<file path="config.mk">
export PLATFORM = asap7
export DESIGN_NAME = mem_interpreter
export DESIGN_NICKNAME = d
export VERILOG_FILES = /design/src/rtl/mem_interp_pkg.sv /design/src/rtl/mem_mode_decoder.sv /design/src/rtl/mem_interpreter.sv
export SDC_FILE = /design/constraint.sdc
export NUM_CORES = 1
export LEC_CHECK = 0
export ABC_CLOCK_PERIOD_IN_PS = 400
export BUFFER_PORTS_ARGS = -buffer_cell BUFx4_ASAP7_75t_R
export CAP_MARGIN = 40
export CORE_AREA = 2 2 6.1 6.3
export CORNER = WC
export DETAILED_ROUTE_END_ITERATION = 8
export DIE_AREA = 0 0 8.1 8.3
export GPL_ROUTABILITY_DRIVEN = 0
export PLACE_DENSITY = 0.63
export SYNTH_ARGS = -nofsm -noshare
export SYNTH_HDL_FRONTEND = slang
export SYNTH_SLANG_ARGS = --single-unit
</file>
<file path="constraint.sdc">
# times in ps, capacitances in fF
create_clock -name clk -period 400 [get_ports clk]
set_clock_uncertainty 20 [all_clocks]
set_input_delay 80 -clock clk [delete_from_list [all_inputs] [get_ports clk]]
set_output_delay 80 -clock clk [all_outputs]
set_load 10 [all_outputs]
</file>
<file path="src/rtl/mem_interp_pkg.sv">
// Shared types for the memory-mode interpreter: mode command encoding,
// FSM states and the bundle of RAM / SER / DESER strobes.
package mem_interp_pkg;

    typedef enum logic [1:0] {
        MODE_IDLE   = 2'b00,
        MODE_LOAD   = 2'b01,
        MODE_UNLOAD = 2'b10,
        MODE_SWAP   = 2'b11
    } mem_mode_e;

    typedef enum logic [1:0] {
        ST_IDLE   = 2'b00,
        ST_GUARD  = 2'b01,
        ST_ACTIVE = 2'b10
    } state_e;

    // Bit order matches {block1ena, block1wea, block2ena, block2wea, seriena, deseriena}
    typedef struct packed {
        logic block1ena;
        logic block1wea;
        logic block2ena;
        logic block2wea;
        logic seriena;
        logic deseriena;
    } mem_ctrl_t;

    localparam mem_ctrl_t CTRL_OFF    = mem_ctrl_t'(6'b000000);
    localparam mem_ctrl_t CTRL_LOAD   = mem_ctrl_t'(6'b110001);
    localparam mem_ctrl_t CTRL_UNLOAD = mem_ctrl_t'(6'b001010);
    localparam mem_ctrl_t CTRL_SWAP   = mem_ctrl_t'(6'b101111);

endpackage

</file>
<file path="src/rtl/mem_mode_decoder.sv">
// Purely combinational mode -> strobe decoder. A write enable is only ever
// produced together with its block enable, and at most one block is written.
module mem_mode_decoder
    import mem_interp_pkg::*;
(
    input  mem_mode_e mode_i,
    output mem_ctrl_t ctrl_o
);

    // Map each mode onto its strobe pattern
    always_comb begin
        ctrl_o = CTRL_OFF;
        case (mode_i)
            MODE_IDLE:   ctrl_o = CTRL_OFF;
            MODE_LOAD:   ctrl_o = CTRL_LOAD;
            MODE_UNLOAD: ctrl_o = CTRL_UNLOAD;
            MODE_SWAP:   ctrl_o = CTRL_SWAP;
            default:     ctrl_o = CTRL_OFF;
        endcase
    end

endmodule

</file>
<file path="src/rtl/mem_interpreter.sv">
// Memory-mode interpreter: registers decoded strobes for the selected mode and
// inserts GUARD_CYCLES all-off cycles when jumping between two active modes,
// so a RAM bank never sees the old and the new mode on consecutive cycles.
module mem_interpreter
    import mem_interp_pkg::*;
#(
    parameter int unsigned GUARD_CYCLES = 1
) (
    input  logic       clk,
    input  logic       reset,
    input  logic [1:0] memoryena,
    output logic       block1ena,
    output logic       block1wea,
    output logic       block2ena,
    output logic       block2wea,
    output logic       seriena,
    output logic       deseriena
);

    localparam int unsigned CNT_W = (GUARD_CYCLES > 32'd0) ? $clog2(GUARD_CYCLES + 32'd1) : 1;
    localparam logic [CNT_W-1:0] CNT_RELOAD =
        CNT_W'((GUARD_CYCLES > 32'd0) ? (GUARD_CYCLES - 32'd1) : 32'd0);

    state_e           state_q, state_d;
    mem_mode_e        mode_q,  mode_d;
    logic [CNT_W-1:0] cnt_q,   cnt_d;
    mem_ctrl_t        ctrl_q,  ctrl_d;
    mem_ctrl_t        dec_s;
    mem_mode_e        cmd_s;

    assign cmd_s = mem_mode_e'(memoryena);

    // Decode the mode that will be live next cycle; registered below
    mem_mode_decoder u_decoder (
        .mode_i (mode_d),
        .ctrl_o (dec_s)
    );

    // Next-state, latched-mode, guard-counter and output computation
    always_comb begin
        state_d = state_q;
        mode_d  = mode_q;
        cnt_d   = cnt_q;
        case (state_q)
            ST_IDLE: begin
                if (cmd_s != MODE_IDLE) begin
                    mode_d  = cmd_s;
                    state_d = ST_ACTIVE;
                end else begin
                    state_d = ST_IDLE;
                end
            end
            ST_ACTIVE: begin
                if (cmd_s == MODE_IDLE) begin
                    state_d = ST_IDLE;
                end else if (cmd_s == mode_q) begin
                    state_d = ST_ACTIVE;
                end else if (GUARD_CYCLES == 32'd0) begin
                    // No guard requested: switch straight to the new mode
                    mode_d  = cmd_s;
                    state_d = ST_ACTIVE;
                end else begin
                    state_d = ST_GUARD;
                    cnt_d   = CNT_RELOAD;
                end
            end
            ST_GUARD: begin
                if (cmd_s == MODE_IDLE) begin
                    state_d = ST_IDLE;
                end else if (cnt_q == {CNT_W{1'b0}}) begin
                    // Last guard edge: whatever mode is commanded now wins
                    mode_d  = cmd_s;
                    state_d = ST_ACTIVE;
                end else begin
                    cnt_d = cnt_q - CNT_W'(1);
                end
            end
            default: begin
                state_d = ST_IDLE;
                mode_d  = MODE_IDLE;
                cnt_d   = {CNT_W{1'b0}};
            end
        endcase

        if (state_d == ST_ACTIVE) begin
            ctrl_d = dec_s;
        end else begin
            ctrl_d = CTRL_OFF;
        end
    end

    // State and registered strobes; reset forces everything off at once
    always_ff @(posedge clk or posedge reset) begin
        if (reset) begin
            state_q <= ST_IDLE;
            mode_q  <= MODE_IDLE;
            cnt_q   <= {CNT_W{1'b0}};
            ctrl_q  <= CTRL_OFF;
        end else begin
            state_q <= state_d;
            mode_q  <= mode_d;
            cnt_q   <= cnt_d;
            ctrl_q  <= ctrl_d;
        end
    end

    assign block1ena = ctrl_q.block1ena;
    assign block1wea = ctrl_q.block1wea;
    assign block2ena = ctrl_q.block2ena;
    assign block2wea = ctrl_q.block2wea;
    assign seriena   = ctrl_q.seriena;
    assign deseriena = ctrl_q.deseriena;

endmodule

</file>
<file path="asap7_excerpts/config.mk">
# Some lines of asap7/config.mk
# The design's config.mk overrides what is set with ?=.
export DONT_USE_CELLS          = *x1p*_ASAP7* *xp*_ASAP7*
export DONT_USE_CELLS          += SDF* ICG*
export IO_PLACER_H             ?= M4
export IO_PLACER_V             ?= M5
export MIN_ROUTING_LAYER       ?= M2
export MIN_CLK_ROUTING_LAYER   ?= M4
export MAX_ROUTING_LAYER       ?= M7
</file>
<file path="asap7_excerpts/tech.lef">
# Some lines of asap7/lef/asap7_tech_1x_201209.lef
LAYER M2
  TYPE ROUTING ;
  DIRECTION HORIZONTAL ;
  WIDTH 0.018 ;
  PITCH 0.045 0.036 ;
END M2
LAYER M3
  TYPE ROUTING ;
  DIRECTION VERTICAL ;
  PITCH 0.036 ;
  WIDTH 0.018 ;
END M3
LAYER M4
  TYPE ROUTING ;
  DIRECTION HORIZONTAL ;
  PITCH 0.048 ;
  WIDTH 0.024 ;
END M4
LAYER M5
  TYPE ROUTING ;
  DIRECTION VERTICAL ;
  PITCH 0.048 ;
  WIDTH 0.024 ;
END M5
LAYER M6
  TYPE ROUTING ;
  DIRECTION HORIZONTAL ;
  PITCH 0.064 ;
  WIDTH 0.032 ;
END M6
LAYER M7
  TYPE ROUTING ;
  DIRECTION VERTICAL ;
  PITCH 0.064 ;
  WIDTH 0.032 ;
  TYPE ROUTING ;
  DIRECTION VERTICAL ;
END M7
# Some lines of asap7/lef/asap7sc7p5t_28_R_1x_220121a.lef
SITE asap7sc7p5t
  CLASS CORE ;
  SIZE 0.054 BY 0.270 ;
END asap7sc7p5t
</file>
<file path="asap7_excerpts/setRC.tcl">
# Some lines of asap7/setRC.tcl
# Resistance in kohm and capacitance in fF, per um of wire. Final timing uses extracted values instead.
set_layer_rc -layer M2 -resistance 4.62311E-02 -capacitance 1.84542E-01
set_layer_rc -layer M3 -resistance 3.63251E-02 -capacitance 1.53955E-01
set_layer_rc -layer M4 -resistance 2.03083E-02 -capacitance 1.89434E-01
set_layer_rc -layer M5 -resistance 1.93005E-02 -capacitance 1.71593E-01
set_layer_rc -layer M6 -resistance 1.18619E-02 -capacitance 1.76146E-01
set_layer_rc -layer M7 -resistance 1.25311E-02 -capacitance 1.47030E-01
set_wire_rc -signal -resistance 3.23151E-02 -capacitance 1.73323E-01
set_wire_rc -clock -resistance 5.13971E-02 -capacitance 1.44549E-01
</file>
<file path="asap7_excerpts/cells.lib">
/* Excerpt of the cell library that the flow read, with its values unchanged. It holds, for a
   selection of cell families, the type with the most instances after synthesis of run 1. It also
   covers part of the worst setup path after synthesis of run 1. Some of that path's arcs have their
   delay table, in full. Further tables are examples, with their first few index points only. All
   files have the units and conditions of the first. Everything else is left out. */
/* asap7/lib/NLDM/asap7sc7p5t_INVBUF_RVT_SS_nldm_220122.lib.gz */
library (asap7sc7p5t_INVBUF_RVT_SS_nldm_211120) {
  delay_model : table_lookup;
  capacitive_load_unit (1,ff);
  leakage_power_unit : "1pW";
  time_unit : "1ps";
  voltage_unit : "1V";
  nom_temperature : 100;
  nom_voltage : 0.63;
  operating_conditions (PVT_0P63V_100C) {
    process : 1;
    temperature : 100;
    voltage : 0.63;
  }
  lu_table_template (delay_template_7x7_x1) {
    variable_1 : input_net_transition;
    variable_2 : total_output_net_capacitance;
  }
  cell (BUFx2_ASAP7_75t_R) {
    area : 0.0729;
    pin (Y) {
      direction : output;
      function : "A";
      timing () {
        related_pin : "A";
        timing_sense : positive_unate;
        timing_type : combinational;
        cell_rise (delay_template_7x7_x1) {
          index_1 ("5, 10, 20, 40, 80, 160, 320");
          index_2 ("1.44, 2.88, 5.76, 11.52, 23.04, 46.08, 92.16");
          values ( \
            "24.4071, 29.7048, 39.3654, 58.0474, 95.0163, 168.819, 316.285", \
            "26.3042, 31.6256, 41.1868, 59.9505, 96.839, 170.67, 318.201", \
            "29.897, 35.1704, 44.8399, 63.53, 100.531, 174.337, 321.807", \
            "36.702, 41.9959, 51.6744, 70.2806, 107.291, 181.112, 328.579", \
            "46.8935, 52.3365, 62.1418, 80.8792, 117.768, 191.583, 339.081", \
            "60.9308, 66.7068, 76.5867, 95.437, 132.318, 205.994, 353.48", \
            "79.8397, 86.3696, 96.8407, 115.442, 152.355, 226.391, 373.977" \
          );
        }
      }
    }
    pin (A) {
      direction : input;
      capacitance : 0.5065;
      rise_capacitance : 0.5065;
      fall_capacitance : 0.506375;
    }
  }
  cell (INVx1_ASAP7_75t_R) {
    area : 0.04374;
    leakage_power () {
      value : 707.158;
    }
    pin (Y) {
      direction : output;
      function : "!A";
      timing () {
        related_pin : "A";
        timing_sense : negative_unate;
        timing_type : combinational;
        cell_rise (delay_template_7x7_x1) {
          index_1 ("5, 10, 20, 40, 80, 160, 320");
          index_2 ("0.72, 1.44, 2.88, 5.76, 11.52, 23.04, 46.08");
          values ( \
            "9.93603, 14.6233, 23.8787, 42.3144, 79.1168, 152.711, 299.817", \
            "11.7055, 16.4251, 25.6911, 44.1006, 80.8881, 154.471, 301.598", \
            "15.21, 20.0288, 29.3156, 47.7034, 84.4857, 158.116, 305.027", \
            "20.1677, 26.8262, 36.9058, 55.3468, 92.0173, 165.379, 312.396", \
            "26.7299, 36.0015, 49.924, 70.5385, 107.323, 180.453, 327.172", \
            "35.0102, 47.861, 67.3146, 96.2208, 137.845, 211.234, 357.597", \
            "45.5214, 63.2034, 89.6068, 130.32, 188.379, 272.288, 419.513" \
          );
        }
      }
    }
    pin (A) {
      direction : input;
      capacitance : 0.578766;
      rise_capacitance : 0.578766;
      fall_capacitance : 0.578112;
    }
  }
}
/* asap7/lib/NLDM/asap7sc7p5t_OA_RVT_SS_nldm_211120.lib.gz */
library (asap7sc7p5t_OA_RVT_SS_nldm_211120) {
  cell (OA21x2_ASAP7_75t_R) {
    area : 0.10206;
    leakage_power () {
      value : 2495.68;
    }
    pin (Y) {
      direction : output;
      function : "(A1 * B) + (A2 * B)";
    }
    pin (A1) {
      direction : input;
      capacitance : 0.513005;
      rise_capacitance : 0.508331;
      fall_capacitance : 0.513005;
    }
    pin (A2) {
      direction : input;
      capacitance : 0.542924;
      rise_capacitance : 0.542924;
      fall_capacitance : 0.542145;
    }
    pin (B) {
      direction : input;
      capacitance : 0.531608;
      rise_capacitance : 0.531608;
      fall_capacitance : 0.525547;
    }
  }
}
/* asap7/lib/NLDM/asap7sc7p5t_SEQ_RVT_SS_nldm_220123.lib */
library (asap7sc7p5t_SEQ_RVT_SS_nldm_220123) {
  lu_table_template (delay_template_7x7) {
    variable_1 : input_net_transition;
    variable_2 : total_output_net_capacitance;
  }
  power_lut_template (passive_power_template_7x1) {
    variable_1 : input_transition_time;
  }
  cell (DFFASRHQNx1_ASAP7_75t_R) {
    area : 0.37908;
    leakage_power () {
      value : 4004.39;
    }
    pin (QN) {
      direction : output;
      function : "IQN";
      timing () {
        related_pin : "CLK";
        timing_sense : non_unate;
        timing_type : rising_edge;
        cell_fall (delay_template_7x7) {
          index_1 ("5, 10, 20, 40, 80, 160, 320");
          index_2 ("0.72, 1.44, 2.88, 5.76, 11.52, 23.04, 46.08");
          values ( \
            "80.3453, 89.6984, 103.894, 124.444, 157.11, 215.258, 327.35", \
            "82.1774, 91.5516, 105.75, 126.286, 158.988, 217.08, 329.112", \
            "85.879, 95.2297, 109.433, 129.978, 162.66, 220.817, 332.963", \
            "92.7843, 102.134, 116.347, 136.878, 169.595, 227.733, 339.94", \
            "103.8, 113.186, 127.4, 147.952, 180.674, 238.76, 350.848", \
            "119.48, 128.851, 143.06, 163.615, 196.357, 254.443, 366.515", \
            "141.763, 151.05, 165.217, 185.76, 218.484, 276.574, 388.898" \
          );
        }
      }
    }
    pin (CLK) {
      direction : input;
      capacitance : 0.433982;
      rise_capacitance : 0.433982;
      fall_capacitance : 0.433396;
      internal_power () {
        when : "(!D * !RESETN * !SETN * !QN)";
        rise_power (passive_power_template_7x1) {
          index_1 ("5, 10");
          values ( \
            "0.212268, 0.210696" \
          );
        }
      }
    }
    pin (D) {
      direction : input;
      capacitance : 0.527811;
      rise_capacitance : 0.527811;
      fall_capacitance : 0.521693;
    }
    pin (RESETN) {
      direction : input;
      capacitance : 0.704025;
      rise_capacitance : 0.704025;
      fall_capacitance : 0.701066;
    }
    pin (SETN) {
      direction : input;
      capacitance : 1.02641;
      rise_capacitance : 1.02641;
      fall_capacitance : 1.0259;
    }
    ff (IQN,IQNN) {
      clear : "!SETN";
      clocked_on : "CLK";
      next_state : "!D";
      preset : "!RESETN";
    }
  }
}
/* asap7/lib/NLDM/asap7sc7p5t_SIMPLE_RVT_SS_nldm_211120.lib.gz */
library (asap7sc7p5t_SIMPLE_RVT_SS_nldm_211120) {
  power_lut_template (power_template_7x7_x1) {
    variable_1 : input_transition_time;
    variable_2 : total_output_net_capacitance;
  }
  cell (AND3x1_ASAP7_75t_R) {
    area : 0.08748;
    leakage_power () {
      value : 1507.8;
    }
    pin (Y) {
      direction : output;
      function : "(A * B * C)";
      internal_power () {
        related_pin : "C";
        rise_power (power_template_7x7_x1) {
          index_1 ("5, 10, 20");
          index_2 ("0.72, 1.44");
          values ( \
            "0.080771, 0.0837725", \
            "0.0788434, 0.0817782", \
            "0.0761583, 0.0789073" \
          );
        }
      }
    }
    pin (A) {
      direction : input;
      capacitance : 0.548668;
      rise_capacitance : 0.547046;
      fall_capacitance : 0.548668;
    }
    pin (B) {
      direction : input;
      capacitance : 0.511133;
      rise_capacitance : 0.511133;
      fall_capacitance : 0.501984;
    }
    pin (C) {
      direction : input;
      capacitance : 0.510343;
      rise_capacitance : 0.510343;
      fall_capacitance : 0.499426;
    }
  }
}
</file>
# == Cells and area after synthesis of run 1, for the excerpt's cell types ==
# synth_cell_usage
cell,count,area_um2
DFFASRHQNx1,8,3.033
AND3x1,6,0.525
INVx1,6,0.262
OA21x2,5,0.510
BUFx2,4,0.292
other types (11),22,2.377
all cells,51,6.998

# == Slew, load and delay along the worst setup path after synthesis of run 1 ==
# OpenSTA, ideal clock, no wires.
# synth_launch
path_type,register to output
launch_clk_at_ps,0.0
# synth_arcs
cell,pins,edge_in_out,in_slew_ps,fanout,load_fF,arc_delay_ps
DFFASRHQNx1,CLK to QN,rise to fall,0.0,1,0.58,76.7
INVx1,A to Y,fall to rise,33.1,2,10.51,83.0
BUFx2,A to Y,rise to rise,152.2,1,10.00,89.1
# synth_path_end
arrival_ps,248.7
required_time_ps,300.0
slack_ps,51.3

==> impl_metrics.json, run 1 <==
{
  "chip_width_um": 8.10,
  "detail_route.wirelength_um": 117,
  "reg2reg_to": "block1ena",
  "total_leakage_power_uw": 0.0760,
  "timing.critical_path.depth": 2,
  "crit_path_top_delay_cell": "DFFASRHQNx1_ASAP7_75t_R",
  "numClockSinks": 8,
  "drt_first_iter_violations": 1,
  "core.rowCount": 15,
  "post_synth_fa_ha_maj_area_fraction_pct": 0,
  "worstSetupPathType": "reg2out",
  "synthXorXnorAreaFrac_pct": 5.00,
  "ys_seq_elements": 8,
  "clk_transition_reported_paths_ps": 23,
  "critical_path_arrival_ps": 216,
  "areaGrowthSynthToFinish_pct": 20.6,
  "core_um2": 16.2,
  "grt-ovfl-total": 0,
  "warning_count_from_the_yosys_run": 1,
  "fp.dieH_um": 8.30,
  "power_density_nw_per_um2": 12800,
  "syn-instance-count": 51,
  "tritoncts.num_buffers": 3,
  "cap_viol_max_count": 0,
  "timing.critical_path.required_ps": 300,
  "syn-cell-area_um2": 7.00,
  "grt_pass1_vias": 375,
  "clock_tree_from_tritoncts": "built",
  "worst-slew-pin-transition_ps": 121,
  "route.detailed.wl_per_inst_um": 1.27,
  "synth.yosys.seq_area_share_pct": 43.3,
  "port_buffers": 9,
  "netlist_top_cells_area": "DFFASRHQNx1_ASAP7_75t_R 43%, BUFx6f_ASAP7_75t_R 8.3%, AND3x1_ASAP7_75t_R 7.5%, OA21x2_ASAP7_75t_R 7.3%, OA211x2_ASAP7_75t_R 5.0%",
  "post-cts-setup-buffer-count": 0,
  "global_route.usage.total_pct": 2.31,
  "cts_htree_levels": 1,
  "worst_setup_path_start_kind": "flip-flop",
  "drc_errors": 0,
  "synth_compound_gate_area_share_pct": 17.7,
  "timing.reg2reg.setup_slack_ps": 94,
  "insertedDiodeCount": 0,
  "m4_global_route_usage_pct": 1.02,
  "post_synth.cell_area_avg_um2": 0.137,
  "maximum_ir_drop_on_the_vdd_rail_v": 0.00355,
  "yosys.area_share.simple_pct": 14.6,
  "ff2ff_path_depth": 3,
  "max_freq_mhz": 3160,
  "drive_above_1_share_pct": 38.7,
  "cts.repair.resized": 0,
  "timing.final.ws_setup_ps": 83.6,
  "worst_path_dominant_cell_family": "flip-flops",
  "finalWorstPathRequiredPeriod_ps": 316,
  "die_area_um2": 67.2,
  "count_of_hold_buffers_inserted_by_post_cts_repair": 0,
  "drt-pass1-iter-count": 2,
  "grt_start_max_net_pins": 11,
  "clock-root-buffer": "BUFx2_ASAP7_75t_R",
  "globalRoutem3Util_pct": 3.62,
  "clk_latency_ps": 54,
  "synth_comb_area_leader": "buffers and inverters",
  "clock_tree.buffer_depth": 2,
  "postRouteAntennaNets": 0,
  "detailed_place_hpwl_um": 87.3,
  "grt_util_m2_pct": 4.85,
  "timing.critical_path.buf_inv": 2,
  "grt_first_pass_wirelength_um": 192,
  "ys_types": 16,
  "timing.final.hold_violations": 0,
  "synth_top_area_share_pct": 43.3,
  "grt_setup_unrepaired": "false",
  "setup-tns-final_ps": 0,
  "worstPathCellList": "INVx1 > BUFx4",
  "netlist.top_cell.by_area": "DFFASRHQNx1_ASAP7_75t_R",
  "worstHoldPathType": "in2async",
  "post-layout-total-power_uw": 108,
  "max_slew_margin_pct": 62.2,
  "layout.nets": 68,
  "critPathCaptureType": "primary output",
  "period_share_pct": 79.1,
  "vias": 438,
  "run_status": "complete, no violations",
  "crit-reg2reg-launch": "mode_q[1]",
  "cpPeakStageDelay_ps": 85,
  "initial_core_util_pct": 43.2,
  "hold_slack_ps": 37.2,
  "final_number_of_max_transition_violations": 0,
  "avgViaCountPerCell": 4.76,
  "gr-max-usage-layer": "M2",
  "crit_fanout": 2,
  "design.portCount": 10,
  "setup-violations-final": 0,
  "placement.setup.worst_slack_ps": 98.5
}
-- cells in the mapped netlist --
master	count
DFFASRHQNx1_ASAP7_75t_R	8
AND3x1_ASAP7_75t_R	6
INVx1_ASAP7_75t_R	6
OA21x2_ASAP7_75t_R	5
BUFx2_ASAP7_75t_R	4
BUFx6f_ASAP7_75t_R	4
AO21x1_ASAP7_75t_R	3
INVx2_ASAP7_75t_R	3
OA211x2_ASAP7_75t_R	3
NOR2x1_ASAP7_75t_R	2
XOR2x1_ASAP7_75t_R	2
AND4x1_ASAP7_75t_R	1
AND5x1_ASAP7_75t_R	1
OAI21x1_ASAP7_75t_R	1
OR3x2_ASAP7_75t_R	1
TIEHIx1_ASAP7_75t_R	1
-- metal layers --
layer  wire, um  share of wire, %
M2           45                38
M3           49                42
M4           15                13
M5            6               5.1
M6            0                 0
M7            0                 0
-- worst register-to-register path, stage by stage (launching register included) --
cell                     delay [ps]
DFFASRHQNx1_ASAP7_75t_R         134
XOR2x1_ASAP7_75t_R               51
AND3x1_ASAP7_75t_R               40
OA21x2_ASAP7_75t_R               31
-- cells by family (layout without fill, tap and decap cells) --
kind of cell | after synthesis | after routing
AO/OA/AOI/OAI | 12 | 12
XOR/XNOR | 2 | 2
buffers and inverters | 17 | 21
flip-flops | 8 | 8
other | 1 | 8
AND/OR/NAND/NOR | 11 | 11
-- layout make-up --
type,count,area (um^2)
clock buffer,3,0.219
fill,78,7.74
inverter,9,0.437
multi-input combinational,25,2.61
sequential,8,3.03
tap,30,0.875
tie,8,0.350
timing repair buffer,9,0.919
-- worst max path at each step --
stage               from  slack (ps)   endpoint
2_1_floorplan  block1ena          51  deseriena
3_3_place_gp   mode_q[1]          95  block1ena
3_5_place_dp   mode_q[1]          99  block1ena
4_1_cts        block1ena          81  deseriena
5_1_grt        block1ena          74  deseriena
6_report       block1ena          84  deseriena
-- per-stage QoR --
stage / cells / cell area, um^2 / util, %
floorplan: 58 / 7.30 / -
detailed placement: 89 / 8.22 / 50.8
global placement: 89 / 8.22 / 50.8
CTS: 92 / 8.44 / 52.2
global route: 92 / 8.44 / 52.2
finish: 92 / 8.44 / 52.2
-- flip-flops by register name (all words and copies together) (netlist names) --
| name | flops |
|---|---|
| mode_q | 2 |
| block1ena | 1 |
| block2wea | 1 |
| block2ena | 1 |
| state_q | 2 |
| block1wea | 1 |
-- cell usage in the layout, fill, tap and decap left out, types with 3 or more instances in the layout --
master / instances
AO21x1_ASAP7_75t_R: 3
OA211x2_ASAP7_75t_R: 3
BUFx4_ASAP7_75t_R: 9
OA21x2_ASAP7_75t_R: 5
INVx1_ASAP7_75t_R: 6
TIEHIx1_ASAP7_75t_R: 8
INVx2_ASAP7_75t_R: 3
DFFASRHQNx1_ASAP7_75t_R: 8
BUFx2_ASAP7_75t_R: 3
AND3x1_ASAP7_75t_R: 6
-- power by group --
| part | internal, uW | switching (uW) |
|---|---|---|
| clock network | 5.95 | 5.95 |
| registers | 27.8 | 11.4 |
| logic | 25.5 | 31.0 |
No activity file was read; power rests on OpenSTA's default activity.
==> run 2: changes to the inputs <==
Settings changed: ABC_CLOCK_PERIOD_IN_PS 400 to 300.
Clock period 400 ps to 300 ps, I/O delays scaled along.
==> impl_metrics.json, run 2 (same netlist as run 1, synthesis figures left out) <==
{
  "core_um2": 16.2,
  "maximum_ir_drop_on_the_vdd_rail_v": 0.00361,
  "critPathCaptureType": "primary output",
  "avgViaCountPerCell": 4.74,
  "drt_first_iter_violations": 13,
  "post-layout-total-power_uw": 152,
  "core.rowCount": 15,
  "postRouteAntennaNets": 0,
  "tritoncts.num_buffers": 3,
  "grt-ovfl-total": 0,
  "die_area_um2": 67.2,
  "chip_width_um": 8.10,
  "clk_latency_ps": 55,
  "worst-slew-pin-transition_ps": 104,
  "drive_above_1_share_pct": 44.6,
  "timing.final.hold_violations": 0,
  "finalWorstPathRequiredPeriod_ps": 298,
  "port_buffers": 9,
  "critical_path_arrival_ps": 218,
  "drt-pass1-iter-count": 4,
  "max_freq_mhz": 3350,
  "insertedDiodeCount": 0,
  "worstSetupPathType": "reg2out",
  "route.detailed.wl_per_inst_um": 1.19,
  "clock_tree_from_tritoncts": "built",
  "clock_tree.buffer_depth": 2,
  "vias": 450,
  "grt_pass1_vias": 396,
  "worst_setup_path_start_kind": "flip-flop",
  "detail_route.wirelength_um": 113,
  "final_number_of_max_transition_violations": 0,
  "placement.setup.worst_slack_ps": 6.54,
  "cts_htree_levels": 1,
  "areaGrowthSynthToFinish_pct": 25.6,
  "final_util_pct": 54.3,
  "largest_registers": "mode_q: 2 flops, state_q: 2 flops",
  "crit_fanout": 2,
  "fp.dieH_um": 8.30,
  "endpoint": "seriena",
  "power_density_nw_per_um2": 17200,
  "timing.critical_path.required_ps": 220,
  "worstSetupStartpoint": "block2ena",
  "ff2ff_path_depth": 3,
  "setup-tns-final_ps": 0,
  "clk_transition_reported_paths_ps": 23,
  "setup-violations-final": 0,
  "most-common-layout-cells": "8 x DFFASRHQNx1_ASAP7_75t_R, 8 x TIEHIx1_ASAP7_75t_R, 7 x BUFx4_ASAP7_75t_R",
  "global_route.usage.total_pct": 2.13,
  "crit-reg2reg-launch": "mode_q[0]",
  "timing.reg2reg.setup_slack_ps": 3,
  "period_share_pct": 99.4,
  "numClockSinks": 8,
  "grt_setup_unrepaired": "true",
  "total_leakage_power_uw": 0.0820,
  "placed_cells_incl_taps": 91,
  "finish.cell_count_without_fillers": 95,
  "grt_start_max_net_pins": 11,
  "clock-root-buffer": "BUFx2_ASAP7_75t_R",
  "timing.final.ws_setup_ps": 1.72,
  "worstHoldPathType": "in2async",
  "run_status": "complete, no violations",
  "grt_first_pass_wirelength_um": 181,
  "drc_errors": 0,
  "detailed_place_hpwl_um": 88.1,
  "layout.nets": 71,
  "cap_viol_max_count": 0,
  "reg2reg_to": "state_q[1]",
  "design.portCount": 10,
  "max_slew_margin_pct": 67.6,
  "initial_core_util_pct": 43.2
}
run 2: changes by cell type in the layout (fill, tap and decap cells not counted):
| cell | delta |
|---|---|
| INVx1_ASAP7_75t_R | -2 |
| BUFx2_ASAP7_75t_R | +2 |
| BUFx6f_ASAP7_75t_R | +1 |
| BUFx4_ASAP7_75t_R | -2 |
| INVx2_ASAP7_75t_R | +2 |
| BUFx4f_ASAP7_75t_R | +2 |
run 2: worst min path at each step:
stage / to / slack [ps]
floorplan: block1ena / 38
global placement: block1ena / 85
detailed placement: block1ena / 85
CTS: state_q[0] / 19
global route: block1ena / 18
finish: block2wea / 17
run 2: metal layers:
layer	track usage [%]	wire length [um]	share of wire [%]
M4	0.780	13	12
M3	3.39	45	40
M6	0	0	0
M2	4.54	47	42
M7	0	0	0
M5	1.93	6	5.3
run 2: where the power goes:
| part | internal, uW | total (uW) | switching [uW] | leakage (uW) |
|---|---|---|---|---|
| sequential | 37.0 | 47.0 | 9.95 | 0.0179 |
| combinational | 40.0 | 88.6 | 48.5 | 0.0613 |
| clock | 7.94 | 16.0 | 8.02 | 0.00283 |
run 2: area by class of cell:
type	instances	area, um^2
well taps	30	0.875
repair buffers	12	1.24
inverters	9	0.467
fillers	102	7.39
flip-flops and latches	8	3.03
tie cells	8	0.350
clock buffers	3	0.219
multi-input cells	25	2.61
run 2: worst max-delay path, stage by stage, from the launching register on:
cell                     delay [ps]
DFFASRHQNx1_ASAP7_75t_R          93
INVx2_ASAP7_75t_R                18
BUFx4_ASAP7_75t_R                52
run 2: metrics by stage:
step,hold slack (ps),cell area [um^2]
2_1_floorplan,38.0,7.33
3_3_place_gp,85.4,8.40
3_5_place_dp,84.8,8.40
4_1_cts,19.3,8.62
5_1_grt,18.4,8.79
6_report,17.5,8.79
run 2: repair_timing:
item | 4_1_cts | 5_1_grt
setup endpoints to repair | 2 | 7
endpoints found under the hold margin | 0 | 0
hold buffers | 0 | 0
setup buffers | 0 | 1
gates resized for setup | 0 | 2
==> run 3: changes to the inputs <==
Settings changed: ABC_AREA set to 1, PLACE_DENSITY 0.63 to 0.59.
==> impl_metrics.json, run 3 <==
{
  "detail_route.wirelength_um": 101,
  "fp.dieH_um": 8.30,
  "timing.critical_path.required_ps": 305,
  "synthMostInstantiatedCell": "INVx1_ASAP7_75t_R",
  "timing.critical_path.buf_inv": 1,
  "post-layout-total-power_uw": 186,
  "syn-instance-count": 47,
  "initial_core_util_pct": 39.0,
  "period_share_pct": 103,
  "global_route.usage.total_pct": 2.20,
  "clock_power_share_pct": 8.5,
  "post_synth_top_cells": "10 x INVx1_ASAP7_75t_R, 8 x DFFASRHQNx1_ASAP7_75t_R, 6 x NOR2x1_ASAP7_75t_R",
  "die_area_um2": 67.2,
  "chip_width_um": 8.10,
  "post_synth.cell_area_avg_um2": 0.134,
  "combinationalPowerShare_pct": 67.0,
  "grt_start_max_net_pins": 9,
  "detailed_place_hpwl_um": 85.2,
  "grt_first_pass_wirelength_um": 184,
  "vias": 411,
  "drive_above_1_share_pct": 46.6,
  "drc_errors": 0,
  "netlist.top_cell.by_area": "DFFASRHQNx1_ASAP7_75t_R",
  "placement.setup.worst_slack_ps": -15.7,
  "clock-root-buffer": "BUFx2_ASAP7_75t_R",
  "worst-slew-pin-transition_ps": 100,
  "design.portCount": 10,
  "timing.final.ws_setup_ps": -9.83,
  "worst_path_dominant_cell_family": "flip-flops",
  "clk_latency_ps": 55,
  "grt_pass1_vias": 408,
  "finish.cell_count_without_fillers": 103,
  "insertedDiodeCount": 0,
  "avgViaCountPerCell": 3.99,
  "worstSetupStartpoint": "state_q[1]",
  "worst_setup_path_start_kind": "flip-flop",
  "worstHoldPathType": "in2async",
  "endpoint": "block2wea",
  "switchingPower_uw": 85.8,
  "total_leakage_power_uw": 0.0950,
  "core.rowCount": 15,
  "ff2ff_path_depth": 6,
  "route.detailed.wl_per_inst_um": 0.981,
  "ys.flop_type": "DFFASRHQNx1_ASAP7_75t_R",
  "drt_first_iter_violations": 4,
  "count_of_hold_buffers_inserted_by_post_cts_repair": 0,
  "pwr-share-seq_pct": 24.5,
  "most-common-layout-cells": "10 x BUFx2_ASAP7_75t_R, 8 x INVx1_ASAP7_75t_R, 8 x DFFASRHQNx1_ASAP7_75t_R, 8 x TIEHIx1_ASAP7_75t_R, 6 x NOR2x1_ASAP7_75t_R",
  "timing.reg2reg.setup_slack_ps": -10,
  "run_status": "finished, violations left",
  "crit_fanout": 4,
  "postRouteAntennaNets": 0,
  "finalWorstPathRequiredPeriod_ps": 310,
  "ys_async_rst_share_pct": 100,
  "synth_top_area_share_pct": 48.0,
  "violations_in_the_final_reports": "setup timing",
  "clk_transition_reported_paths_ps": 24,
  "power_density_nw_per_um2": 19800,
  "grt_setup_unrepaired": "true",
  "timing.final.hold_violations": 0,
  "tritoncts.num_buffers": 3,
  "layout.nets": 79,
  "setup-violations-final": 6,
  "critPathCaptureType": "flip-flop",
  "clock_tree.buffer_depth": 2,
  "worstPathCellList": "INVx3 > NAND2x2 > AND2x4 > OAI21x1 > NAND2x1 > NOR2x1",
  "critical_path_arrival_ps": 315,
  "fill_cells": 105,
  "reg2reg_to": "block2wea",
  "warning_count_from_the_yosys_run": 1,
  "hold_slack_ps": 15.3,
  "areaGrowthSynthToFinish_pct": 48.7,
  "clock_tree_from_tritoncts": "built",
  "syn-cell-area_um2": 6.31,
  "worstSetupPathType": "reg2reg",
  "ys_types": 16,
  "cap_viol_max_count": 0,
  "largest_registers": "mode_q: 2 flops, state_q: 2 flops",
  "drt-pass1-iter-count": 2,
  "timing.critical_path.depth": 6,
  "power_report.internal_total_uw": 100,
  "cts_htree_levels": 1,
  "port_buffers": 9,
  "max_slew_margin_pct": 68.7,
  "crit-reg2reg-launch": "state_q[1]",
  "placed_cells_incl_taps": 98,
  "ys_seq_elements": 8,
  "core_um2": 16.2,
  "final_number_of_max_transition_violations": 0,
  "grt-ovfl-total": 0,
  "mostFrequentLayoutCell": "BUFx2_ASAP7_75t_R",
  "maximum_ir_drop_on_the_vdd_rail_v": 0.00611,
  "max_freq_mhz": 3230,
  "crit_path_top_delay_cell": "DFFASRHQNx1_ASAP7_75t_R",
  "cpPeakStageDelay_ps": 104,
  "power.switching_fraction_pct": 46.1,
  "netlist_top_cells_area": "DFFASRHQNx1_ASAP7_75t_R 48%, NOR2x1_ASAP7_75t_R 8.3%, INVx1_ASAP7_75t_R 6.9%, NAND2x1_ASAP7_75t_R 5.5%, XNOR2x2_ASAP7_75t_R 5.1%",
  "numClockSinks": 8,
  "synth.yosys.seq_area_share_pct": 48.0
}
==> run 3: cell types whose count changed after synthesis, moves of 3 or more <==
cell / before / now
AO21x1_ASAP7_75t_R: 3 / 0
NOR2x1_ASAP7_75t_R: 2 / 6
AND3x1_ASAP7_75t_R: 6 / 0
BUFx6f_ASAP7_75t_R: 4 / 0
NAND2x1_ASAP7_75t_R: 0 / 4
INVx1_ASAP7_75t_R: 6 / 10
OA21x2_ASAP7_75t_R: 5 / 0
==> run 3: worst min-delay path by stage <==
stage	endpoint	slack (ps)	cells after the start	start
finish	state_q[0]	15	2	reset
global route	state_q[0]	17	2	reset
CTS	block2ena	17	2	reset
detailed placement	block2ena	84	2	reset
global placement	state_q[0]	84	2	reset
floorplan	block1ena	38	1	reset
==> run 3: final cells by class <==
class,instances,area (um^2),share of cell area (%)
Inverter,14,0.729,7.76
Clock buffer,3,0.219,2.33
Tie cell,8,0.350,3.73
Tap cell,30,0.875,9.32
Multi-Input combinational cell,21,2.32,24.7
Sequential cell,8,3.03,32.3
Timing Repair Buffer,19,1.87,19.9
==> run 3: logic make-up (layout without fill, tap and decap cells) <==
family | Yosys count | after routing | synth area share (%)
compound gates | 5 | 5 | 9.24
flops | 8 | 8 | 48.0
other cells | 1 | 8 | 0.693
buf+inv | 17 | 36 | 14.5
xor+xnor | 2 | 2 | 5.08
simple gates | 14 | 14 | 22.4
==> run 3: power groups by stage <==
| stage | logic (uW) | registers, uW | clock network [uW] |
|---|---|---|---|
| floorplan | 83.3 | 47.9 | 0 |
| global placement | 117 | 46.2 | 0 |
| detailed placement | 117 | 46.3 | 0 |
| CTS | 120 | 45.8 | 16.3 |
| global route | 130 | 46.3 | 17.6 |
| finish | 125 | 45.7 | 15.8 |
==> run 3: timing repair <==
item                                    in CTS  in global routing
resized for setup                            2                  6
pin swaps                                    4                  2
setup buffers                                1                  1
endpoints found under the setup margin       7                  9
==> run 3: worst reg2reg max path: stages, from the launching register on <==
cell and delay [ps]:
DFFASRHQNx1_ASAP7_75t_R 104, INVx3_ASAP7_75t_R 24, NAND2x2_ASAP7_75t_R 19, AND2x4_ASAP7_75t_R 32
OAI21x1_ASAP7_75t_R 37, NAND2x1_ASAP7_75t_R 25, NOR2x1_ASAP7_75t_R 19
==> run 3: per-layer routing <==
metal / vias up / routed length [um] / track usage (%)
M7: - / 0 / 0
M6: 0 / 0 / 0
M5: 0 / 6 / 0.933
M4: 8 / 8 / 1.80
M3: 15 / 55 / 4.27
M2: 214 / 31 / 3.81
M1: 174 / - / -
==> run 3: per-stage QoR <==
| stage | setup TNS [ps] | cell area (um^2) | utilization, % |
|---|---|---|---|
| 3_3_place_gp | -39.9 | 8.85 | 54.7 |
| 5_1_grt | -101 | 9.39 | 58.0 |
| 6_report | -30.6 | 9.39 | 58.0 |
| 3_5_place_dp | -51.2 | 8.85 | 54.7 |
| 2_1_floorplan | -60.8 | 6.65 | - |
| 4_1_cts | -37.3 | 9.17 | 56.7 |
